===== config.mk =====
export PLATFORM = ihp-sg13g2
export DESIGN_NAME = ctrl_pipe_hazard
export DESIGN_NICKNAME = d
export VERILOG_FILES = /design/src/rtl/core_pkg.sv /design/src/rtl/fwd_unit.sv /design/src/rtl/ctrl_pipe_hazard.sv
export SDC_FILE = /design/constraint.sdc
export NUM_CORES = 1
export LEC_CHECK = 0
export ABC_AREA = 1
export BUFFER_PORTS_ARGS = -buffer_cell sg13g2_buf_4
export CORE_UTILIZATION = 34
export DETAILED_ROUTE_END_ITERATION = 6
export GPL_TIMING_DRIVEN = 0
export PLACE_DENSITY = 0.53
export SYNTH_ARGS = -nofsm -noshare
export SYNTH_HDL_FRONTEND = slang
export SYNTH_SLANG_ARGS = --single-unit
export TNS_END_PERCENT = 1

===== constraint.sdc =====
create_clock -name clk -period 2.66 [get_ports clk]
set_clock_uncertainty 0.05 [all_clocks]
set_input_delay 0.798 -clock clk [delete_from_list [all_inputs] [get_ports clk]]
set_output_delay 0.798 -clock clk [all_outputs]
set_load 0.05 [all_outputs]

===== src/rtl/core_pkg.sv =====
// Shared control-bundle layout, forwarding encodings and bubble constant
// for the 5-stage RV32I pipeline.
package core_pkg;

    localparam int CTRL_W        = 8;
    localparam int CTRL_ALUSRC   = 7;
    localparam int CTRL_MEMTOREG = 6;
    localparam int CTRL_REGWRITE = 5;
    localparam int CTRL_MEMREAD  = 4;
    localparam int CTRL_MEMWRITE = 3;
    localparam int CTRL_BRANCH   = 2;
    localparam int CTRL_ALUOP_HI = 1;
    localparam int CTRL_ALUOP_LO = 0;

    localparam logic [1:0] FWD_RF  = 2'b00;
    localparam logic [1:0] FWD_MEM = 2'b10;
    localparam logic [1:0] FWD_WB  = 2'b01;

    localparam logic [CTRL_W-1:0] BUBBLE = '0;

endpackage


===== src/rtl/fwd_unit.sv =====
// EX-stage operand forwarding select for one source register.
// The newer EX/MEM result wins over MEM/WB; x0 never forwards.
module fwd_unit
    import core_pkg::*;
#(
    parameter int RA_W = 5
) (
    input  logic [RA_W-1:0] rs,
    input  logic            mem_regwrite,
    input  logic [RA_W-1:0] mem_rd,
    input  logic            wb_regwrite,
    input  logic [RA_W-1:0] wb_rd,
    output logic [1:0]      sel
);

    logic mem_hit;
    logic wb_hit;

    always_comb begin
        mem_hit = mem_regwrite && (mem_rd != '0) && (mem_rd == rs);
        wb_hit  = wb_regwrite && (wb_rd != '0) && (wb_rd == rs);
        sel     = FWD_RF;
        if (mem_hit) begin
            sel = FWD_MEM;
        end else if (wb_hit) begin
            sel = FWD_WB;
        end
    end

endmodule


===== src/rtl/ctrl_pipe_hazard.sv =====
// Control pipeline ID/EX -> EX/MEM -> MEM/WB with load-use stall,
// redirect flush and EX operand forwarding selects.
module ctrl_pipe_hazard
    import core_pkg::*;
#(
    parameter int RA_W = 5
) (
    input  logic            clk,
    input  logic            rst_n,
    input  logic [7:0]      id_ctrl,
    input  logic [RA_W-1:0] id_rs1,
    input  logic [RA_W-1:0] id_rs2,
    input  logic [RA_W-1:0] id_rd,
    input  logic            ex_redirect,
    output logic            pc_write,
    output logic            ifid_write,
    output logic            ifid_flush,
    output logic            ex_alusrc,
    output logic [1:0]      ex_aluop,
    output logic            ex_branch,
    output logic            mem_memread,
    output logic            mem_memwrite,
    output logic            wb_regwrite,
    output logic            wb_memtoreg,
    output logic [RA_W-1:0] ex_rd,
    output logic [RA_W-1:0] mem_rd,
    output logic [RA_W-1:0] wb_rd,
    output logic [1:0]      fwd_a,
    output logic [1:0]      fwd_b
);

    logic [7:0]      idex_ctrl_q, idex_ctrl_d;
    logic [RA_W-1:0] idex_rs1_q, idex_rs1_d;
    logic [RA_W-1:0] idex_rs2_q, idex_rs2_d;
    logic [RA_W-1:0] idex_rd_q, idex_rd_d;
    // EX/MEM: {MemtoReg, RegWrite, MemRead, MemWrite}
    logic [3:0]      exmem_ctrl_q, exmem_ctrl_d;
    logic [RA_W-1:0] exmem_rd_q, exmem_rd_d;
    // MEM/WB: {MemtoReg, RegWrite}
    logic [1:0]      memwb_ctrl_q, memwb_ctrl_d;
    logic [RA_W-1:0] memwb_rd_q, memwb_rd_d;

    logic lu;
    logic bubble;

    always_comb begin
        lu = idex_ctrl_q[CTRL_MEMREAD] && (idex_rd_q != '0) &&
             ((idex_rd_q == id_rs1) || (idex_rd_q == id_rs2));
        bubble = ex_redirect || lu;

        pc_write   = ex_redirect || !lu;
        ifid_write = ex_redirect || !lu;
        ifid_flush = ex_redirect;

        idex_ctrl_d = id_ctrl;
        idex_rs1_d  = id_rs1;
        idex_rs2_d  = id_rs2;
        idex_rd_d   = id_rd;
        if (bubble) begin
            idex_ctrl_d = BUBBLE;
            idex_rs1_d  = '0;
            idex_rs2_d  = '0;
            idex_rd_d   = '0;
        end

        exmem_ctrl_d = {idex_ctrl_q[CTRL_MEMTOREG], idex_ctrl_q[CTRL_REGWRITE],
                        idex_ctrl_q[CTRL_MEMREAD], idex_ctrl_q[CTRL_MEMWRITE]};
        exmem_rd_d   = idex_rd_q;
        memwb_ctrl_d = exmem_ctrl_q[3:2];
        memwb_rd_d   = exmem_rd_q;
    end

    always_ff @(posedge clk) begin
        if (!rst_n) begin
            idex_ctrl_q  <= BUBBLE;
            idex_rs1_q   <= '0;
            idex_rs2_q   <= '0;
            idex_rd_q    <= '0;
            exmem_ctrl_q <= '0;
            exmem_rd_q   <= '0;
            memwb_ctrl_q <= '0;
            memwb_rd_q   <= '0;
        end else begin
            idex_ctrl_q  <= idex_ctrl_d;
            idex_rs1_q   <= idex_rs1_d;
            idex_rs2_q   <= idex_rs2_d;
            idex_rd_q    <= idex_rd_d;
            exmem_ctrl_q <= exmem_ctrl_d;
            exmem_rd_q   <= exmem_rd_d;
            memwb_ctrl_q <= memwb_ctrl_d;
            memwb_rd_q   <= memwb_rd_d;
        end
    end

    assign ex_alusrc    = idex_ctrl_q[CTRL_ALUSRC];
    assign ex_aluop     = idex_ctrl_q[CTRL_ALUOP_HI:CTRL_ALUOP_LO];
    assign ex_branch    = idex_ctrl_q[CTRL_BRANCH];
    assign mem_memread  = exmem_ctrl_q[1];
    assign mem_memwrite = exmem_ctrl_q[0];
    assign wb_memtoreg  = memwb_ctrl_q[1];
    assign wb_regwrite  = memwb_ctrl_q[0];
    assign ex_rd        = idex_rd_q;
    assign mem_rd       = exmem_rd_q;
    assign wb_rd        = memwb_rd_q;

    fwd_unit #(.RA_W(RA_W)) u_fwd_a (
        .rs           (idex_rs1_q),
        .mem_regwrite (exmem_ctrl_q[2]),
        .mem_rd       (exmem_rd_q),
        .wb_regwrite  (memwb_ctrl_q[0]),
        .wb_rd        (memwb_rd_q),
        .sel          (fwd_a)
    );

    fwd_unit #(.RA_W(RA_W)) u_fwd_b (
        .rs           (idex_rs2_q),
        .mem_regwrite (exmem_ctrl_q[2]),
        .mem_rd       (exmem_rd_q),
        .wb_regwrite  (memwb_ctrl_q[0]),
        .wb_rd        (memwb_rd_q),
        .sel          (fwd_b)
    );

endmodule


==> results.toml <==
[routing]
metal3WireLength_microns = 2740
vias_per_cell = 4.36
drc = 0
first_pass_iters = 3
antenna_left = 0
drt_wl_total_microns = 5700
metal2Wirelength_microns = 2960
routedWlPerCell_microns = 20.6
metal4_length_microns = 2
top_layer_used = "Metal4"
vias = 1208
drt_iter0_markers = 48

[setup_path]
cp_max_fo = 2
rrSetupSlack_ns = 1.32
crit_family = "simple AND/OR/NAND/NOR gates"
slowest_delay_ns = 0.14
critPathBufInv = 3
cp.required_ns = 1.81
cpMaxStageDelayCell = "or2_2"
crit_path_frequent_cell = "nand2_2"
r2r_cells = 10
cp-start-kind = "primary input"
reg2reg_to = "idex_rs2_q[3]"
arrival_ns = 1.57
path_class = "primary input to output pin"
cp-end-kind = "output pin"
r2r_start = "ex_rd[0]"
path_cells = "buf_4, xnor2_1, nand2_1, nor2_2, nand2_2, nand2_2, nand2_2, or2_2, buf_1, buf_4"

[floorplan]
rows = 25
ioPinCount = 56
start_util = 0.354
die_area_sq_mm = 0.0177
die_w_microns = 133
tapCellCount = 0
coreArea_sq_mm = 0.00925
die_h_microns = 133

[placed_design]
dp_hpwl_microns = 4590
place_area_sq_mm = 0.00436
numPortBuffers = 54
gp_congestion = 0.511
pre_cts_ws_ns = 0.247

[cts]
cts_made_buffers = 9
path_clk_slew_ns = 0.04
ctsResizeCount = 0
cts_root_buffer = "buf_4"
clock_latency_ns = 0.23
hold_buffers = 0
clk_path_buf_depth = 2
post-cts-setup-buffers = 0
cts_tree = "built"
cts_sinks = 39
cts_htree_levels = 3

[power_and_ir_drop]
ir_drop_uv = 2600
power_uw = 1190
p_per_area_mw_per_mm2 = 264
leakage_uw = 0.324

[min_path]
hold_start = "exmem_ctrl_q[3]"
whs_path_depth = 2
hp-class = "flip-flop to flip-flop"
holdPathEnd = "memwb_ctrl_q[1]"

[timing]
fmax_mhz = 414
holdWs_ns = 0.206
slew_viol_final = 0
setup_slack_ns = 0.247
layout_worst_path_cycle_share = 0.907
tightest_slew_ns = 0.270
max_slew_margin = 0.892
tns_ns = 0
setup-violations-final = 0
hold_viol = 0
grt_setup_unrepaired = "no"
timing.final.crit_period_ns = 2.41
drv_fanout = 0

[yosys]
yosys_warnings = 1
syn_area_per_cell_sq_um = 19.1
netlist_instances = 172
ys_ff_latch = 39
ys_seq_area_frac = 0.583
ys_types = 21
syn_area_sq_mm = 0.00328

[global_route]
antenna_found_initial = 0
grt_pass1_wl_microns = 8940
grt_pass1_vias = 1340
grt_usage = 0.0485
grt_max_degree = 9
grt-ovfl-total = 0

[cells_and_area]
final_common_cell = "buf_4"
layout-drive-gt1-share = 0.343
final_cell_mix = "buf_4 (64), dfrbpq_1 (39), tiehi (39)"
final_area_sq_mm = 0.00450
area_delta_synth_final_pct = 37.1
final_nets = 304
n_antenna_cell = 0

[run_status]
outcome = "completed"

[run]
max_cap_viol_count = 0
registers in the layout, indices dropped and copies added, names as in the netlist:
register      count
wb_rd             5
exmem_ctrl_q      4
idex_rs1_q        5
idex_rs2_q        5
memwb_ctrl_q      2
ex_rd             5
idex_ctrl_q       8
mem_rd            5
how the worst max path moves through the flow:
stage / startpoint / end / slack (ns) / cells after the start
2_1_floorplan: id_rs2[0] / pc_write / 0.27 / 8
3_3_place_gp: id_rs2[4] / pc_write / 0.26 / 10
3_5_place_dp: id_rs2[0] / pc_write / 0.25 / 10
4_1_cts: id_rs2[0] / pc_write / 0.24 / 10
5_1_grt: id_rs1[0] / pc_write / 0.20 / 10
6_report: id_rs2[0] / pc_write / 0.25 / 10
cell type report:
type,count,area [sq um]
Timing Repair Buffer,57,806
Fill cell,552,4760
Tie cell,39,283
Clock buffer,9,131
Sequential cell,39,1910
Clock inverter,1,5.44
Buffer,10,112
Multi-Input combinational cell,104,1150
Inverter,18,98.0
per-stage QoR:
step | instances | utilization
finish | 277 | 0.486
global route | 277 | 0.486
CTS | 277 | 0.486
detailed placement | 267 | 0.471
global placement | 264 | 0.469
floorplan | 210 | -
layer usage:
layer   global-route usage  vias up
Metal5                   0        -
Metal3              0.0817        2
Metal1                   -      718
Metal4                   0        0
Metal2               0.116      488
cells in the mapped netlist:
master    instances  area, sq um
a21oi_1           2         18.1
buf_1             7         50.8
buf_4             1         14.5
buf_8             2         47.2
dfrbpq_1         39         1910
inv_1            18         98.0
nand2_1          21          152
nand2_2           6         65.3
nand2b_1          1         9.07
nand3_1           2         18.1
nand4_1           2         21.8
nor2_1            7         50.8
nor2_2            2         21.8
nor2b_1           4         36.3
nor2b_2          20          254
nor3_1            5         45.4
nor4_1            1         10.9
or2_2             1         10.9
tiehi             1         7.26
xnor2_1          20          290
xor2_1           10          145
worst register-to-register path, stage by stage (launching register included):
cell	delay, ns
dfrbpq_1	0.26
xnor2_1	0.13
nand2_1	0.09
nor2_2	0.08
nand2_2	0.05
nand2_2	0.04
nand2_2	0.05
nand2_2	0.08
buf_8	0.09
buf_1	0.24
nor2b_2	0.07
cells by family (layout without fill, tap and decap cells):
family	after synthesis	in the layout	share of synthesized area
flip-flops	39	39	0.583
AO/OA/AOI/OAI	2	2	0.00553
XOR/XNOR	30	30	0.133
other	1	39	0.00221
AND/OR/NAND/NOR	72	72	0.213
buffers and inverters	28	95	0.0642
report_power, final:
group          switching [uW]  internal, uW
sequential               10.3           813
combinational            52.9          59.9
clock                     126           125
Power figures use the tool's default switching activity.
